--- config.mk ---
export PLATFORM = ihp-sg13g2
export DESIGN_NAME = wb_arbiter
export DESIGN_NICKNAME = d
export VERILOG_FILES = /design/src/rtl/wb_arbiter.sv
export SDC_FILE = /design/constraint.sdc
export NUM_CORES = 1
export LEC_CHECK = 0
export BUFFER_PORTS_ARGS = -buffer_cell sg13g2_buf_2
export CORE_ASPECT_RATIO = 0.7
export CORE_MARGIN = 24
export CORE_UTILIZATION = 55
export CTS_BUF_LIST = sg13g2_buf_16
export CTS_CLUSTER_DIAMETER = 40
export DETAILED_ROUTE_END_ITERATION = 12
export PLACE_DENSITY_LB_ADDON = 0.12
export SETUP_SLACK_MARGIN = 0.02
export SLEW_MARGIN = 20
export SYNTH_ARGS = -nofsm -noshare
export SYNTH_HDL_FRONTEND = slang
export SYNTH_SLANG_ARGS = --single-unit
export TNS_END_PERCENT = 30
--- constraint.sdc ---
create_clock -name clk -period 2.4 [get_ports clk]
set_input_delay 0 -clock clk [delete_from_list [all_inputs] [get_ports clk]]
set_output_delay 0 -clock clk [all_outputs]
set_load 0.05 [all_outputs]
--- src/rtl/wb_arbiter.sv ---
// wb_arbiter: merges ALU and LSU writeback results onto one registered
// register-file write port. ALU results always win the port; LSU results
// are buffered in a small FIFO whose entries carry a live bit so that a
// younger ALU write to the same register can squash a stale queued load.
//
// LSU handshake: lsu_wb_ready is a function of registered occupancy and rst
// only (never of lsu_wb_valid). A transfer fires when lsu_wb_valid and
// lsu_wb_ready are both high at a rising clock edge; until it fires the LSU
// holds lsu_wb_addr/lsu_wb_data stable.
module wb_arbiter #(
  parameter int DATA_W     = 32,
  parameter int ADDR_W     = 5,
  parameter int FIFO_DEPTH = 4
) (
  input  logic                          clk,
  input  logic                          rst,
  input  logic                          alu_wb_valid,
  input  logic [ADDR_W-1:0]             alu_wb_addr,
  input  logic [DATA_W-1:0]             alu_wb_data,
  input  logic                          lsu_wb_valid,
  output logic                          lsu_wb_ready,
  input  logic [ADDR_W-1:0]             lsu_wb_addr,
  input  logic [DATA_W-1:0]             lsu_wb_data,
  output logic                          rf_wr_en,
  output logic [ADDR_W-1:0]             rf_wr_addr,
  output logic [DATA_W-1:0]             rf_wr_data,
  output logic [$clog2(FIFO_DEPTH):0]   fifo_count,
  output logic [(2**ADDR_W)-1:0]        pending_mask
);

  localparam int PTR_W = $clog2(FIFO_DEPTH);
  localparam int CNT_W = $clog2(FIFO_DEPTH) + 1;
  localparam logic [CNT_W-1:0] DEPTH_C = CNT_W'(FIFO_DEPTH);

  // FIFO storage and bookkeeping
  logic [ADDR_W-1:0] entry_addr_q [FIFO_DEPTH];
  logic [ADDR_W-1:0] entry_addr_d [FIFO_DEPTH];
  logic [DATA_W-1:0] entry_data_q [FIFO_DEPTH];
  logic [DATA_W-1:0] entry_data_d [FIFO_DEPTH];
  logic              entry_live_q [FIFO_DEPTH];
  logic              entry_live_d [FIFO_DEPTH];
  logic [PTR_W-1:0]  wr_ptr_q, wr_ptr_d;
  logic [PTR_W-1:0]  rd_ptr_q, rd_ptr_d;
  logic [CNT_W-1:0]  count_q, count_d;

  // Registered write port
  logic              rf_wr_en_q, rf_wr_en_d;
  logic [ADDR_W-1:0] rf_wr_addr_q, rf_wr_addr_d;
  logic [DATA_W-1:0] rf_wr_data_q, rf_wr_data_d;

  logic fifo_empty;
  logic lsu_fire;
  logic alu_win;
  logic lsu_keep;
  logic push;
  logic pop;

  assign fifo_empty   = (count_q == '0);
  assign lsu_wb_ready = (count_q < DEPTH_C) && !rst;
  assign lsu_fire     = lsu_wb_valid && lsu_wb_ready;
  // Writes to register 0 are accepted and dropped.
  assign alu_win      = alu_wb_valid && (alu_wb_addr != '0);
  // A same-cycle LSU result to the ALU's register is older, so it is dropped.
  assign lsu_keep     = lsu_fire && (lsu_wb_addr != '0) &&
                        !(alu_win && (lsu_wb_addr == alu_wb_addr));

  assign rf_wr_en   = rf_wr_en_q;
  assign rf_wr_addr = rf_wr_addr_q;
  assign rf_wr_data = rf_wr_data_q;
  assign fifo_count = count_q;

  // Port selection, squash, push and pop for the next cycle
  always_comb begin
    entry_addr_d = entry_addr_q;
    entry_data_d = entry_data_q;
    entry_live_d = entry_live_q;
    wr_ptr_d     = wr_ptr_q;
    rd_ptr_d     = rd_ptr_q;
    rf_wr_en_d   = 1'b0;
    rf_wr_addr_d = rf_wr_addr_q;
    rf_wr_data_d = rf_wr_data_q;
    pop          = 1'b0;
    push         = 1'b0;

    if (alu_win) begin
      rf_wr_en_d   = 1'b1;
      rf_wr_addr_d = alu_wb_addr;
      rf_wr_data_d = alu_wb_data;
      for (int i = 0; i < FIFO_DEPTH; i++) begin
        if (entry_addr_q[i] == alu_wb_addr) begin
          entry_live_d[i] = 1'b0;
        end
      end
    end else if (!fifo_empty) begin
      pop = 1'b1;
      if (entry_live_q[rd_ptr_q]) begin
        rf_wr_en_d   = 1'b1;
        rf_wr_addr_d = entry_addr_q[rd_ptr_q];
        rf_wr_data_d = entry_data_q[rd_ptr_q];
      end
      // Freed slots never contribute to pending_mask.
      entry_live_d[rd_ptr_q] = 1'b0;
      rd_ptr_d = rd_ptr_q + PTR_W'(1);
    end else if (lsu_keep) begin
      rf_wr_en_d   = 1'b1;
      rf_wr_addr_d = lsu_wb_addr;
      rf_wr_data_d = lsu_wb_data;
    end

    // Everything kept from the LSU that was not bypassed goes into the FIFO.
    push = lsu_keep && !(fifo_empty && !alu_win);
    if (push) begin
      entry_addr_d[wr_ptr_q] = lsu_wb_addr;
      entry_data_d[wr_ptr_q] = lsu_wb_data;
      entry_live_d[wr_ptr_q] = 1'b1;
      wr_ptr_d = wr_ptr_q + PTR_W'(1);
    end

    count_d = count_q + CNT_W'(push) - CNT_W'(pop);
  end

  // One-hot OR of the destination of every live queued entry
  always_comb begin
    pending_mask = '0;
    for (int i = 0; i < FIFO_DEPTH; i++) begin
      if (entry_live_q[i]) begin
        pending_mask[entry_addr_q[i]] = 1'b1;
      end
    end
  end

  // State registers with synchronous reset
  always_ff @(posedge clk) begin
    if (rst) begin
      for (int i = 0; i < FIFO_DEPTH; i++) begin
        entry_addr_q[i] <= '0;
        entry_data_q[i] <= '0;
        entry_live_q[i] <= 1'b0;
      end
      wr_ptr_q     <= '0;
      rd_ptr_q     <= '0;
      count_q      <= '0;
      rf_wr_en_q   <= 1'b0;
      rf_wr_addr_q <= '0;
      rf_wr_data_q <= '0;
    end else begin
      entry_addr_q <= entry_addr_d;
      entry_data_q <= entry_data_d;
      entry_live_q <= entry_live_d;
      wr_ptr_q     <= wr_ptr_d;
      rd_ptr_q     <= rd_ptr_d;
      count_q      <= count_d;
      rf_wr_en_q   <= rf_wr_en_d;
      rf_wr_addr_q <= rf_wr_addr_d;
      rf_wr_data_q <= rf_wr_data_d;
    end
  end

endmodule

--- ihp-sg13g2_excerpts/config.mk ---
# Excerpt of ihp-sg13g2/config.mk
# The design's config.mk overrides what is set with ?=.
export DONT_USE_CELLS += \
sg13g2_lgcp_1 \
sg13g2_sighold \
sg13g2_slgcp_1 \
sg13g2_dfrbp_2
export CORE_MARGIN ?= 17.5
export PLACE_DENSITY ?= 0.65
export MIN_ROUTING_LAYER    ?= Metal2
export MAX_ROUTING_LAYER    ?= Metal5
--- ihp-sg13g2_excerpts/tech.lef ---
# Excerpt of ihp-sg13g2/lef/sg13g2_tech.lef
LAYER Metal2
  TYPE ROUTING ;
  DIRECTION VERTICAL ;
  PITCH 0.48 ;
  WIDTH 0.20 ;
END Metal2
LAYER Metal3
  TYPE ROUTING ;
  DIRECTION HORIZONTAL ;
  PITCH 0.42 ;
  WIDTH 0.20 ;
END Metal3
LAYER Metal4
  TYPE ROUTING ;
  DIRECTION VERTICAL ;
  PITCH 0.48 ;
  WIDTH 0.20 ;
END Metal4
LAYER Metal5
  TYPE ROUTING ;
  DIRECTION HORIZONTAL ;
  PITCH 0.42 ;
  WIDTH 0.20 ;
END Metal5
# Excerpt of ihp-sg13g2/lef/sg13g2_stdcell.lef
SITE CoreSite
  CLASS CORE ;
  SIZE 0.48 BY 3.78 ;
END CoreSite
--- ihp-sg13g2_excerpts/setRC.tcl ---
# Excerpt of ihp-sg13g2/setRC.tcl
# kohm/um and pF/um, for estimates until the routed wires are extracted.
set_layer_rc -layer Metal2 -resistance 2.53519E-03 -capacitance 1.69121E-04
set_layer_rc -layer Metal3 -resistance 1.54329E-03 -capacitance 1.82832E-04
set_layer_rc -layer Metal4 -resistance 6.31424E-04 -capacitance 1.66454E-04
set_layer_rc -layer Metal5 -resistance 6.84051E-04 -capacitance 8.57431E-05
set_wire_rc -signal -resistance 2.07259E-03 -capacitance 1.73072E-04
set_wire_rc -clock -resistance 2.48603E-03 -capacitance 1.44812E-04
--- ihp-sg13g2_excerpts/cells.lib ---
/* Parts of the Liberty data used for synthesis and timing (excerpt, values as in the source). It
   holds, for a selection of cell families, the type with the most total area after synthesis (run
   1). Some cells of the worst setup path after layout (run 1) are included. Delay tables are given
   for some arcs of that path, cut to the rows and columns near its slews and loads. Where several
   tables fit an arc's edges, the slowest sets its delay; tables that set no delay on this path are
   left out. Further tables are examples, with their first few index points only. Everything else is
   left out. */
/* ihp-sg13g2/lib/sg13g2_stdcell_typ_1p20V_25C.lib */
library (sg13g2_stdcell_typ_1p20V_25C) {
  delay_model : table_lookup;
  capacitive_load_unit (1,pf);
  leakage_power_unit : "1pW";
  time_unit : "1ns";
  voltage_unit : "1V";
  nom_temperature : 25;
  nom_voltage : 1.2;
  operating_conditions (sg13g2_stdcell_typ_1p20V_25C) {
    process : 1;
    temperature : 25;
    voltage : 1.2;
  }
  power_lut_template (POWER_7x7ds1) {
    variable_1 : input_transition_time;
    variable_2 : total_output_net_capacitance;
  }
  lu_table_template (TIMING_DELAY_7x7ds1) {
    variable_1 : input_net_transition;
    variable_2 : total_output_net_capacitance;
  }
  power_lut_template (passive_POWER_7x1ds1) {
    variable_1 : input_transition_time;
  }
  cell (sg13g2_a221oi_1) {
    area : 14.5152;
    pin (Y) {
      direction : "output";
      function : "!((A1*A2)+(B1*B2)+C1)";
      timing () {
        related_pin : "C1";
        timing_sense : negative_unate;
        timing_type : combinational;
        when : "(!A1 * !A2 * B1 * !B2)";
        cell_rise (TIMING_DELAY_7x7ds1) {
          index_1 ("0.0186, 0.0966, 0.174");
          index_2 ("0.0234, 0.039");
          values ( \
            "0.227885, 0.341697", \
            "0.26018, 0.37449", \
            "0.292247, 0.406441" \
          );
        }
      }
    }
    pin (A1) {
      direction : "input";
      capacitance : 0.00296655;
    }
    pin (A2) {
      direction : "input";
      capacitance : 0.00300247;
    }
    pin (B1) {
      direction : "input";
      capacitance : 0.00292453;
    }
    pin (B2) {
      direction : "input";
      capacitance : 0.00302059;
    }
    pin (C1) {
      direction : "input";
      capacitance : 0.0028559;
    }
  }
  cell (sg13g2_a22oi_1) {
    area : 10.8486;
    cell_leakage_power : 138.865;
    pin (Y) {
      direction : "output";
      function : "!((A1*A2)+(B1*B2))";
    }
    pin (A1) {
      direction : "input";
      capacitance : 0.00310361;
    }
    pin (A2) {
      direction : "input";
      capacitance : 0.00309569;
    }
    pin (B1) {
      direction : "input";
      capacitance : 0.00303787;
    }
    pin (B2) {
      direction : "input";
      capacitance : 0.00301539;
    }
  }
  cell (sg13g2_buf_2) {
    area : 9.072;
    pin (X) {
      direction : "output";
      function : "A";
      timing () {
        related_pin : "A";
        timing_sense : positive_unate;
        timing_type : combinational;
        cell_fall (TIMING_DELAY_7x7ds1) {
          index_1 ("0.0186, 0.0966, 0.174, 0.3294, 0.6408");
          index_2 ("0.001, 0.0468, 0.078");
          values ( \
            "0.0610477, 0.122568, 0.157706", \
            "0.0973287, 0.160149, 0.195372", \
            "0.121182, 0.185907, 0.221283", \
            "0.154834, 0.224317, 0.259635", \
            "0.200369, 0.278554, 0.314848" \
          );
        }
      }
    }
    pin (A) {
      direction : "input";
      capacitance : 0.00261926;
    }
  }
  cell (sg13g2_dfrbpq_1) {
    area : 48.9888;
    cell_leakage_power : 510.516;
    pin (Q) {
      direction : "output";
      function : "IQ";
      timing () {
        related_pin : "CLK";
        timing_sense : non_unate;
        timing_type : rising_edge;
        cell_fall (TIMING_DELAY_7x7ds1) {
          index_1 ("0.0186, 0.0966");
          index_2 ("0.0234, 0.039");
          values ( \
            "0.209118, 0.243731", \
            "0.246853, 0.281603" \
          );
        }
      }
    }
    pin (CLK) {
      direction : "input";
      capacitance : 0.00276968;
      internal_power () {
        rise_power (passive_POWER_7x1ds1) {
          index_1 ("0.0186, 0.0966, 0.174");
          values ( \
            "0.0110468, 0.0106605, 0.0106869" \
          );
        }
      }
    }
    pin (D) {
      direction : "input";
      capacitance : 0.00141962;
    }
    pin (RESET_B) {
      direction : "input";
      capacitance : 0.00508666;
    }
    ff (IQ,IQN) {
      clear : "RESET_B'";
      clocked_on : "CLK";
      next_state : "D";
    }
  }
  cell (sg13g2_mux2_1) {
    area : 18.144;
    cell_leakage_power : 246.339;
    pin (X) {
      direction : "output";
      function : "(!S*A0)+(S*A1)";
      timing () {
        related_pin : "S";
        timing_sense : negative_unate;
        timing_type : combinational;
        when : "(A0 * !A1)";
        cell_rise (TIMING_DELAY_7x7ds1) {
          index_1 ("0.0186, 0.0966, 0.174");
          index_2 ("0.001, 0.0234");
          values ( \
            "0.115562, 0.184804", \
            "0.148863, 0.218209", \
            "0.169573, 0.238893" \
          );
        }
      }
      internal_power () {
        related_pin : "S";
        rise_power (POWER_7x7ds1) {
          index_1 ("0.0186, 0.0966");
          index_2 ("0.001, 0.0234");
          values ( \
            "0.00907677, 0.00945737", \
            "0.00898543, 0.00934673" \
          );
        }
      }
    }
    pin (A0) {
      direction : "input";
      capacitance : 0.00278055;
    }
    pin (A1) {
      direction : "input";
      capacitance : 0.00288461;
    }
    pin (S) {
      direction : "input";
      capacitance : 0.00505031;
    }
  }
  cell (sg13g2_nand2_1) {
    area : 7.2576;
    cell_leakage_power : 81.2456;
    pin (Y) {
      direction : "output";
      function : "!(A*B)";
    }
    pin (A) {
      direction : "input";
      capacitance : 0.00288593;
    }
    pin (B) {
      direction : "input";
      capacitance : 0.00297812;
    }
  }
  cell (sg13g2_nand4_1) {
    area : 10.8864;
    pin (Y) {
      direction : "output";
      function : "!(A*B*C*D)";
      timing () {
        related_pin : "D";
        timing_sense : negative_unate;
        timing_type : combinational;
        cell_fall (TIMING_DELAY_7x7ds1) {
          index_1 ("0.3294, 0.6408");
          index_2 ("0.0234, 0.039");
          values ( \
            "0.354015, 0.480567", \
            "0.422377, 0.557601" \
          );
        }
      }
    }
    pin (A) {
      direction : "input";
      capacitance : 0.00287103;
    }
    pin (B) {
      direction : "input";
      capacitance : 0.00301034;
    }
    pin (C) {
      direction : "input";
      capacitance : 0.00302907;
    }
    pin (D) {
      direction : "input";
      capacitance : 0.00299934;
    }
  }
  cell (sg13g2_nor2_2) {
    area : 10.8864;
    pin (Y) {
      direction : "output";
      function : "!(A+B)";
      timing () {
        related_pin : "A";
        timing_sense : negative_unate;
        timing_type : combinational;
        cell_rise (TIMING_DELAY_7x7ds1) {
          index_1 ("0.0186, 0.0966, 0.174");
          index_2 ("0.001, 0.0234");
          values ( \
            "0.0393946, 0.106203", \
            "0.0627281, 0.136898", \
            "0.0745904, 0.16073" \
          );
        }
      }
    }
    pin (A) {
      direction : "input";
      capacitance : 0.00580332;
    }
    pin (B) {
      direction : "input";
      capacitance : 0.00560432;
    }
  }
  cell (sg13g2_nor2b_1) {
    area : 9.072;
    cell_leakage_power : 130.258;
    pin (Y) {
      direction : "output";
      function : "!(A+!B_N)";
    }
    pin (A) {
      direction : "input";
      capacitance : 0.00292348;
    }
    pin (B_N) {
      direction : "input";
      capacitance : 0.00226593;
    }
  }
}
# The excerpt's cells in the synthesized netlist (run 1)
[synth_cell_usage]
columns = ["lib_cell", "n", "total_area_um2"]
rows = [
  ["dfrbpq_1", 197, 9650.8],
  ["mux2_1", 154, 2794.2],
  ["nor2b_1", 167, 1515.0],
  ["nand2_1", 108, 783.8],
  ["a22oi_1", 65, 705.2],
  ["buf_2", 15, 136.1],
  ["a221oi_1", 8, 116.1],
  ["nand4_1", 6, 65.3],
  ["nor2_2", 2, 21.8],
  ["types not in the excerpt (25)", 437, 5738.9],
  ["all cells", 1159, 21527.2],
]

# Slew, load and delay along the final worst setup path (run 1)
# Extracted parasitics: loads include the wires, and delays are computed at the effective capacitance, not at the whole load.
[layout_launch]
path_type = "register to register"
launch_clk_at_ns = 0.2875
[layout_path_arcs]
columns = ["lib_cell", "arc", "edge_in_out", "input_wire_delay_ns", "input_transition_ns", "fanout", "load_cap_pF", "cell_delay_ns"]
rows = [
  ["dfrbpq_1", "CLK to Q", "rise to fall", 0.0000, 0.0224, 6, 0.0274, 0.2198],
  ["nor2_2", "A to Y", "fall to rise", 0.0002, 0.0896, 4, 0.0155, 0.1081],
  ["nand2_1", "B to Y", "rise to fall", 0.0002, 0.0854, 3, 0.0130, 0.1115],
  ["a221oi_1", "C1 to Y", "fall to rise", 0.0001, 0.0880, 7, 0.0330, 0.3269],
  ["nand4_1", "D to Y", "rise to fall", 0.0006, 0.4618, 5, 0.0341, 0.4715],
  ["buf_2", "A to X", "fall to fall", 0.0004, 0.4144, 5, 0.0344, 0.2193],
  ["buf_2", "A to X", "fall to fall", 0.0007, 0.0753, 7, 0.0572, 0.1605],
  ["mux2_1", "S to X", "fall to rise", 0.0022, 0.0964, 1, 0.0050, 0.1612],
]
[layout_path_end]
t_arrival_ns = 2.0706
required_time_ns = 2.5692
slack_ns = 0.4986

==> out/results.tsv, run 1 <==
stage	metric	value	unit
detailed_routing	WL per Instance	29.1	um
detailed_routing	Remaining DRCs	0	
logic_synthesis	Cells after Synth	1159	
power_and_ir_drop	pwr dens	374	mW/mm2
clock_tree	TritonCTS Buffers	49	
detailed_routing	DRT Pass-1 Iters	5	
sta	# setup viols final	0	
logic_synthesis	post-synth top area cell	dfrbpq_1	
global_route	total track usage	9.96	%
setup_path	Register-to-Register Setup Slack	0.50	ns
power_and_ir_drop	LEAKAGE	0.913	uW
setup_path	crit path max fanout	7	
setup_path	Worst setup SP type	flop	
die	Die Area	0.0607	mm2
clock_tree	clk root buf	buf_16	
logic_synthesis	post-synth top area share	44.8	%
logic_synthesis	Post-Syn Area per Cell	18.6	um2
sta	Max-Slew Margin vs Limit	81.6	%
placed_design	number of port buffers	151	
detailed_routing	vias per inst	5.95	
die	Die H	214	um
logic_synthesis	library cells used by synthesis	34	
sta	Fmax	526	MHz
clock_tree	CTS tree	done	
die	die width	284	um
setup_path	CP endpoint	entry_data_q[25]	
setup_path	R2R depth	7	
clock_tree	CTS sink count	197	
setup_path	Setup crit start	fifo_count[2]	
logic_synthesis	top cells by area, synth	dfrbpq_1, mux2_1, nor2b_1	
die	Initial Util	56.1	%
cells_and_area	ANT cells	0	
cells_and_area	share of layout cells above drive strength 1	13.3	%
setup_path	CP endpoint kind	flop	
sta	Period minus WS final	1.90	ns
detailed_routing	drt total wl	46600	um
logic_synthesis	Seq cells post-synth	197	
logic_synthesis	Yosys warning total	1	
detailed_routing	ANT nets after route	0	
setup_path	CP arrival	2.07	ns
die	number of tapcells	0	
cells_and_area	design area	0.0269	mm2
detailed_routing	initial DRC count	553	
sta	setup_tns	0	ns
logic_synthesis	count leader, synth	dfrbpq_1	
logic_synthesis	ys flop type	dfrbpq_1	
status	outcome	complete, but fails checks	
logic_synthesis	area of the mapped netlist	0.0215	mm2
setup_path	CP required	2.57	ns
sta	period utilization	79.2	%
global_route	vias in the first global route	10133	
die	CORE AREA	0.0384	mm2
job	Max Cap Viol	0	
cells_and_area	Final Net Count	1679	
cells_and_area	area growth from synthesis to layout	24.8	%
placed_design	placed cell areas	0.0235	mm2
sta	Hold Fails Final Rpt	0	
clock_tree	Clk Latency, worst-skew pair	0.29	ns
logic_synthesis	Seq/Total Area, Yosys	44.8	%
clock_tree	setup repair bufs after CTS	0	
die	Placement Rows	43	
sta	Slew Limit Fails	0	
clock_tree	Clk pin slew, worst setup/hold paths	0.02	ns
setup_path	FF-to-FF End	entry_data_q[25]	
setup_path	FF-to-FF Start	fifo_count[2]	
clock_tree	CTS H-tree lvls	5	
placed_design	Final GP Congestion	0.511	
sta	Worst-Margin Slew	0.462	ns
clock_tree	CTS max path bufs	3	
die	I/O pins	152	
global_route	largest net degree at the start of global routing	17	
sta	Max Clock Skew	0.00598	ns
detailed_routing	Vias	9545	
logic_synthesis	Post-synth top cells	dfrbpq_1, nor2b_1, mux2_1	
setup_path	critical path class	reg2reg	
hold_path	min-delay worst type	in2reg	
placed_design	dpl hpwl	35400	um
global_route	initial antenna violation count	0	
power_and_ir_drop	Peak VDD IR	0.00427	V
global_route	Congestion Overflow GR	0	
status	failing checks	max-fanout violations	
cells_and_area	final core utilization	70.0	%
sta	max-fanout violation count	1	
sta	RSZ-0062 raised after global routing	no	
global_route	first-pass GRT wire length	71500	um
state kept, by name (all words and copies together), names as in the netlist:
name,count
wr_ptr_q,2
rf_wr_en,1
rd_ptr_q,2
rf_wr_addr,5
entry_data_q,128
rf_wr_data,32
fifo_count,3
entry_addr_q,20
entry_live_q,4
routing by layer:
layer	global-route usage [%]	routed length [um]
Metal3	16.3	20900
Metal4	0.0500	1170
Metal5	0	20
Metal2	24.3	24600
worst max-delay path, stage by stage (launching register included):
cell and delay, ns:
dfrbpq_1 0.22, nor2_2 0.11, nand2_1 0.11, a221oi_1 0.33, nand4_1 0.47, buf_2 0.22, buf_2 0.16, mux2_1 0.16
worst min path at each step:
stage                        to  slack, ns  cells after the start            start
2_1_floorplan  entry_data_q[92]       0.13                      1  lsu_wb_data[28]
3_3_place_gp     rf_wr_data[16]       0.21                      3  alu_wb_data[16]
3_5_place_dp     rf_wr_data[14]       0.21                      3  alu_wb_data[14]
4_1_cts           fifo_count[2]       0.04                      5     lsu_wb_valid
5_1_grt           fifo_count[2]       0.06                      5     lsu_wb_valid
6_report          fifo_count[2]       0.07                      5     lsu_wb_valid
layout make-up:
| class | instances | area [um2] |
|---|---|---|
| flip-flops and latches | 197 | 9650 |
| fillers | 1744 | 11500 |
| clock inverters | 5 | 27.2 |
| inverters | 16 | 87.1 |
| multi-input cells | 810 | 10100 |
| clock buffers | 49 | 2220 |
| tie cells | 197 | 1430 |
| repair buffers | 330 | 3320 |
cells by family (layout without fill, tap and decap cells):
kind of cell / Yosys count / after routing / synth area share (%)
and+or+nand+nor: 407 / 407 / 16.9
DFF: 197 / 197 / 44.8
muxes: 192 / 192 / 19.7
AOI/OAI and AO/OA: 184 / 184 / 8.55
buffers and inverters: 151 / 400 / 8.12
xor gates and xnor gates: 27 / 27 / 1.82
other: 1 / 197 / 0.0337
what timing repair did:
action | in CTS | in global routing
hold buffers | 69 | 0
resized for setup | 0 | 0
hold endpoints to repair | 173 | 0
stage by stage:
step | instances | worst slack, ns | hold slack (ns) | power, uW
2_1_floorplan | 1355 | 0.839 | 0.131 | 5570
3_3_place_gp | 1481 | 0.499 | 0.212 | 5830
3_5_place_dp | 1481 | 0.440 | 0.212 | 5840
4_1_cts | 1604 | 0.514 | 0.0354 | 10100
5_1_grt | 1604 | 0.324 | 0.0618 | 10300
6_report | 1604 | 0.499 | 0.0692 | 10000
placed cells by master, fill, tap and decap left out, types with 21 or more instances in the layout:
| cell type | Yosys | final |
|---|---|---|
| a21oi_1 | 68 | 68 |
| a22oi_1 | 65 | 65 |
| buf_1 | 89 | 102 |
| buf_16 | 11 | 49 |
| buf_2 | 15 | 157 |
| dfrbpq_1 | 197 | 197 |
| dlygate4sd3_1 | 0 | 69 |
| inv_1 | 16 | 21 |
| mux2_1 | 154 | 154 |
| mux4_1 | 38 | 38 |
| nand2_1 | 108 | 108 |
| nand3b_1 | 34 | 34 |
| nor2_1 | 26 | 26 |
| nor2b_1 | 167 | 167 |
| nor3_1 | 29 | 29 |
| o21ai_1 | 40 | 40 |
| tiehi | 1 | 197 |
power breakdown:
group	switching (uW)	internal [uW]
sequential	71.0	4650
clock	1190	2960
combinational	619	547
(Power assumes the default switching activity.)
==> run 2, diff against run 1 <==
Settings changed: CORE_UTILIZATION 55 to 54.
Clock period 2.4 ns to 1.7 ns, I/O delays scaled along.
==> out/results.tsv, run 2 (same netlist as run 1, synthesis figures left out) <==
stage	metric	value	unit
status	outcome	complete, but fails checks	
status	failing checks	max-fanout violations	
sta	Slew Limit Fails	0	
job	Max Cap Viol	0	
die	I/O pins	152	
die	Initial Util	55.5	%
die	CORE AREA	0.0388	mm2
sta	Max-Slew Margin vs Limit	83.7	%
cells_and_area	commonest cells after routing, fill and taps aside	dfrbpq_1, tiehi, buf_2	
clock_tree	Clk pin slew, worst setup/hold paths	0.02	ns
setup_path	Setup crit start	fifo_count[1]	
detailed_routing	initial DRC count	555	
setup_path	Top Family by Delay on Critical Path	buffers and inverters	
sta	Period minus WS final	1.56	ns
cells_and_area	final cell count without fillers	1617	
setup_path	logic depth of the worst path, buffers included	6	
cells_and_area	Fillers	1727	
die	Die H	215	um
setup_path	delay of the slowest critical-path stage	0.27	ns
placed_design	Final GP Congestion	0.493	
sta	max-fanout violation count	1	
sta	Fmax	639	MHz
setup_path	Worst setup SP type	flop	
global_route	first-pass GRT wire length	71800	um
global_route	initial antenna violation count	0	
cells_and_area	design area	0.0270	mm2
cells_and_area	area occupied by multi-input gates	0.0101	mm2
sta	Max Clock Skew	0.00645	ns
placed_design	number of port buffers	151	
detailed_routing	Vias	9540	
setup_path	CP arrival	1.72	ns
setup_path	R2R depth	6	
clock_tree	CTS max path bufs	3	
global_route	largest net degree at the start of global routing	17	
cells_and_area	FF/Latch Area	0.00965	mm2
setup_path	critical path class	reg2reg	
power_and_ir_drop	Peak VDD IR	0.00663	V
detailed_routing	vias per inst	5.90	
detailed_routing	DRT Pass-1 Iters	5	
clock_tree	Clk Latency, worst-skew pair	0.29	ns
setup_path	CP required	1.86	ns
sta	period utilization	92.0	%
sta	Worst-Margin Slew	0.408	ns
clock_tree	CTS tree	done	
hold_path	min-delay worst type	in2reg	
sta	setup_tns	0	ns
cells_and_area	ANT cells	0	
setup_path	FF-to-FF End	rf_wr_addr[3]	
cells_and_area	share of layout cells above drive strength 1	14.6	%
setup_path	crit path max-delay cell type	buf_1	
sta	RSZ-0062 raised after global routing	yes	
die	die width	287	um
die	Die Area	0.0616	mm2
placed_design	placed insts	1493	
die	number of tapcells	0	
detailed_routing	Remaining DRCs	0	
clock_tree	TritonCTS Buffers	49	
sta	Hold Fails Final Rpt	0	
setup_path	WP buf/inv	2	
power_and_ir_drop	LEAKAGE	0.940	uW
power_and_ir_drop	pwr dens	526	mW/mm2
setup_path	crit-path cells	or3_1 -> buf_1 -> buf_1 -> mux2_1 -> a221oi_1 -> nor3_1	
detailed_routing	WL per Instance	29.2	um
setup_path	CP endpoint kind	flop	
global_route	Most Crowded Layer GR	Metal2	
clock_tree	CTS sink count	197	
global_route	GR Util Metal2	24.4	%
setup_path	crit path max fanout	8	
placed_design	dpl hpwl	35600	um
detailed_routing	drt total wl	47200	um
global_route	total track usage	9.99	%
clock_tree	CTS H-tree lvls	5	
clock_tree	clk root buf	buf_16	
global_route	grt Metal4 use	0.0212	%
cells_and_area	Largest Register	entry_data_q	
setup_path	Crit path top cell by count	buf_1	
cells_and_area	area growth from synthesis to layout	25.6	%
global_route	Congestion Overflow GR	0	
die	Placement Rows	43	
sta	# setup viols final	0	
detailed_routing	ANT nets after route	0	
global_route	Metal3 usage	16.4	%
setup_path	CP endpoint	rf_wr_addr[3]	
setup_path	FF-to-FF Start	fifo_count[1]	
placed_design	placed cell areas	0.0237	mm2
setup_path	Register-to-Register Setup Slack	0.14	ns
global_route	vias in the first global route	10095	
cells_and_area	max reg flops	128	
cells_and_area	Final Net Count	1692	
[run 2: cell count changes in the layout (fill, tap and decap cells not counted)]
cell           delta
buf_8             +2
dlygate4sd3_1     -1
buf_1             -9
buf_2            +17
buf_4             +4
[run 2: cell type report]
cell class,count,share of cell area [%]
clock buffer,49,8.22
clock inverter,5,0.101
inverter,16,0.322
multi-input combinational,810,37.4
sequential,197,35.7
tie,197,5.29
timing repair buffer,343,12.9
[run 2: power breakdown]
| part | switching [uW] | internal (uW) |
|---|---|---|
| Clock | 1690 | 4180 |
| Combinational | 893 | 791 |
| Sequential | 92.2 | 6570 |
| Total | 2680 | 11500 |
[run 2: worst reg2reg max path, stage by stage (launching register included)]
cell and delay [ns]:
dfrbpq_1 0.24, or3_1 0.15, buf_1 0.25, buf_1 0.27, mux2_1 0.21, a221oi_1 0.24
nor3_1 0.09
[run 2: worst min path at each step]
stage,start,end,slack [ns],cells past startpoint
5_1_grt,alu_wb_valid,rf_wr_addr[0],0.06,3
6_report,alu_wb_valid,rf_wr_addr[0],0.06,3
2_1_floorplan,lsu_wb_data[28],entry_data_q[92],0.13,1
3_3_place_gp,alu_wb_data[26],rf_wr_data[26],0.21,3
4_1_cts,alu_wb_valid,rf_wr_addr[0],0.03,3
3_5_place_dp,alu_wb_data[11],rf_wr_data[11],0.21,3
[run 2: timing repair]
item                       CTS  global route
setup endpoints to repair    0            13
hold endpoints to repair   173             0
resized for setup            0             3
setup buffers                0             2
hold buffers                68             0
[run 2: layer usage]
metal	up-vias	routed length, um
Metal1	4942	-
Metal2	4398	24800
Metal3	190	21300
Metal4	10	1050
Metal5	-	24
[run 2: metrics by stage]
step	setup slack (ns)	utilization (%)	power, uW	hold slack, ns
after floorplan	0.139	-	7860	0.131
final	0.136	69.7	14200	0.0584
after global routing	0.00968	69.7	14600	0.0594
after global placement	0.140	61.0	8260	0.210
after CTS	0.0782	69.7	14200	0.0322
after detailed placement	0.103	61.0	8280	0.212
==> run 3, diff against run 2 <==
Settings changed: CORE_ASPECT_RATIO 0.7 to 0.75, CORE_UTILIZATION 54 to 55.
Clock period 1.7 ns to 1.6 ns, I/O delays scaled along.
==> out/results.tsv, run 3 (same netlist as run 1, synthesis figures left out) <==
stage	metric	value	unit
sta	Max Clock Skew	0.00649	ns
clock_tree	Clk Latency, worst-skew pair	0.29	ns
global_route	vias in the first global route	10091	
cells_and_area	share of layout cells above drive strength 1	14.9	%
sta	RSZ-0062 raised after global routing	yes	
detailed_routing	initial DRC count	491	
cells_and_area	Final Net Count	1695	
cells_and_area	max reg flops	128	
clock_tree	clk root buf	buf_16	
hold_path	min-delay worst type	in2reg	
status	failing checks	max-fanout violations	
setup_path	critical path class	in2reg	
placed_design	Placement Setup Slack	0.0332	ns
clock_tree	CTS H-tree lvls	5	
setup_path	CP required	1.74	ns
job	Max Cap Viol	0	
global_route	first-pass GRT wire length	71200	um
sta	Fmax	655	MHz
global_route	Congestion Overflow GR	0	
setup_path	delay of the slowest critical-path stage	0.36	ns
clock_tree	CTS tree	done	
detailed_routing	Remaining DRCs	0	
power_and_ir_drop	pwr dens	557	mW/mm2
clock_tree	Clk pin slew, worst setup/hold paths	0.02	ns
cells_and_area	design area	0.0271	mm2
sta	# setup viols final	0	
power_and_ir_drop	Peak VDD IR	0.0108	V
placed_design	Final GP Congestion	0.533	
placed_design	dpl hpwl	35200	um
clock_tree	CTS max path bufs	3	
detailed_routing	vias per inst	5.86	
detailed_routing	Vias	9491	
cells_and_area	FF/Latch Area	0.00965	mm2
placed_design	number of port buffers	151	
global_route	initial antenna violation count	0	
detailed_routing	drt total wl	47000	um
global_route	total track usage	9.97	%
setup_path	WP buf/inv	4	
sta	max-fanout violation count	1	
cells_and_area	ANT cells	0	
die	Placement Rows	44	
detailed_routing	WL Metal4	1340	um
setup_path	Worst setup SP type	input pin	
power_and_ir_drop	LEAKAGE	0.874	uW
die	Die H	219	um
detailed_routing	WL per Instance	29.0	um
sta	Worst-Margin Slew	0.383	ns
die	Die Area	0.0606	mm2
cells_and_area	Largest Register	entry_data_q	
setup_path	CP arrival	1.67	ns
detailed_routing	Metal3 wire length	20000	um
sta	final worst slack	0.0741	ns
sta	period utilization	95.4	%
die	die width	276	um
setup_path	Top Family by Delay on Critical Path	buffers and inverters	
status	outcome	complete, but fails checks	
die	Initial Util	56.8	%
setup_path	Crit path top cell by count	buf_2	
cells_and_area	area growth from synthesis to layout	25.8	%
setup_path	crit path max-delay cell type	dlygate4sd3_1	
clock_tree	CTS sink count	197	
die	I/O pins	152	
cells_and_area	area occupied by multi-input gates	0.0101	mm2
die	CORE AREA	0.0379	mm2
detailed_routing	DRT Pass-1 Iters	5	
detailed_routing	Metal2 Routed Length	25600	um
global_route	largest net degree at the start of global routing	17	
setup_path	CP endpoint kind	flop	
sta	Hold Fails Final Rpt	0	
clock_tree	TritonCTS Buffers	49	
cells_and_area	Fillers	1710	
setup_path	crit-path cells	dlygate4sd3_1 -> buf_2 -> nor4_2 -> nand2_1 -> a221oi_1 -> buf_2 -> buf_2 -> a221oi_1 -> nor3_1	
cells_and_area	commonest cells after routing, fill and taps aside	dfrbpq_1, tiehi, buf_2	
placed_design	placed cell areas	0.0236	mm2
die	number of tapcells	0	
detailed_routing	ANT nets after route	0	
sta	Slew Limit Fails	0	
sta	Max-Slew Margin vs Limit	84.7	%
power_and_ir_drop	Tot Pwr	15100	uW
sta	Period minus WS final	1.53	ns
setup_path	crit path max fanout	8	
-- run 3: stage by stage --
stage          hold slack [ns]  util (%)  TNS [ns]  std cells
2_1_floorplan            0.131         -         0       1355
3_3_place_gp             0.210      62.3         0       1493
3_5_place_dp             0.216      62.3         0       1493
4_1_cts                 0.0102      71.3         0       1617
5_1_grt                 0.0469      71.4   -0.0593       1620
6_report                0.0307      71.4         0       1620
-- run 3: worst reg2reg max path: stages (launching register included) --
cell and delay, ns:
dfrbpq_1 0.23, buf_2 0.19, buf_1 0.23, mux4_1 0.29
mux2_1 0.12, a221oi_1 0.22, nor3_1 0.10
-- run 3: path summary, 6_finish.rpt --
| path | startpoint | to | slack (ns) | depth (start not counted) |
|---|---|---|---|---|
| worst max-delay path | lsu_wb_addr[0] | rf_wr_addr[1] | 0.07 | 9 |
| worst min-delay path | alu_wb_valid | rf_wr_addr[3] | 0.03 | 3 |
| worst max register to register | rd_ptr_q[0] | rf_wr_addr[1] | 0.09 | 6 |
| worst min register to register | rf_wr_data[27] | rf_wr_data[27] | 0.29 | 2 |
-- run 3: layout make-up --
cell class / count / share of cell area [%]
Clock buffer: 49 / 8.20
Clock inverter: 5 / 0.100
Inverter: 16 / 0.322
Multi-Input combinational cell: 810 / 37.4
Sequential cell: 197 / 35.6
Tie cell: 197 / 5.28
Timing Repair Buffer: 346 / 13.1
-- run 3: power breakdown --
group | switching [uW] | internal [uW] | total (uW)
registers | 105 | 6980 | 7090
logic | 936 | 850 | 1790
clock network | 1780 | 4440 | 6220
total | 2820 | 12300 | 15100
-- run 3: timing repair --
| item | in CTS | in global routing |
|---|---|---|
| hold buffers | 70 | 0 |
| setup endpoints to repair | 1 | 160 |
| setup buffers | 0 | 3 |
| gates resized for setup | 1 | 8 |
| pin swaps | 0 | 2 |
| hold endpoints to repair | 173 | 0 |
-- run 3: layer usage --
layer | global-route usage [%] | share of wire, %
Metal5 | 0 | 0.062
Metal4 | 0.0854 | 2.9
Metal3 | 15.8 | 43
Metal2 | 25.0 | 55
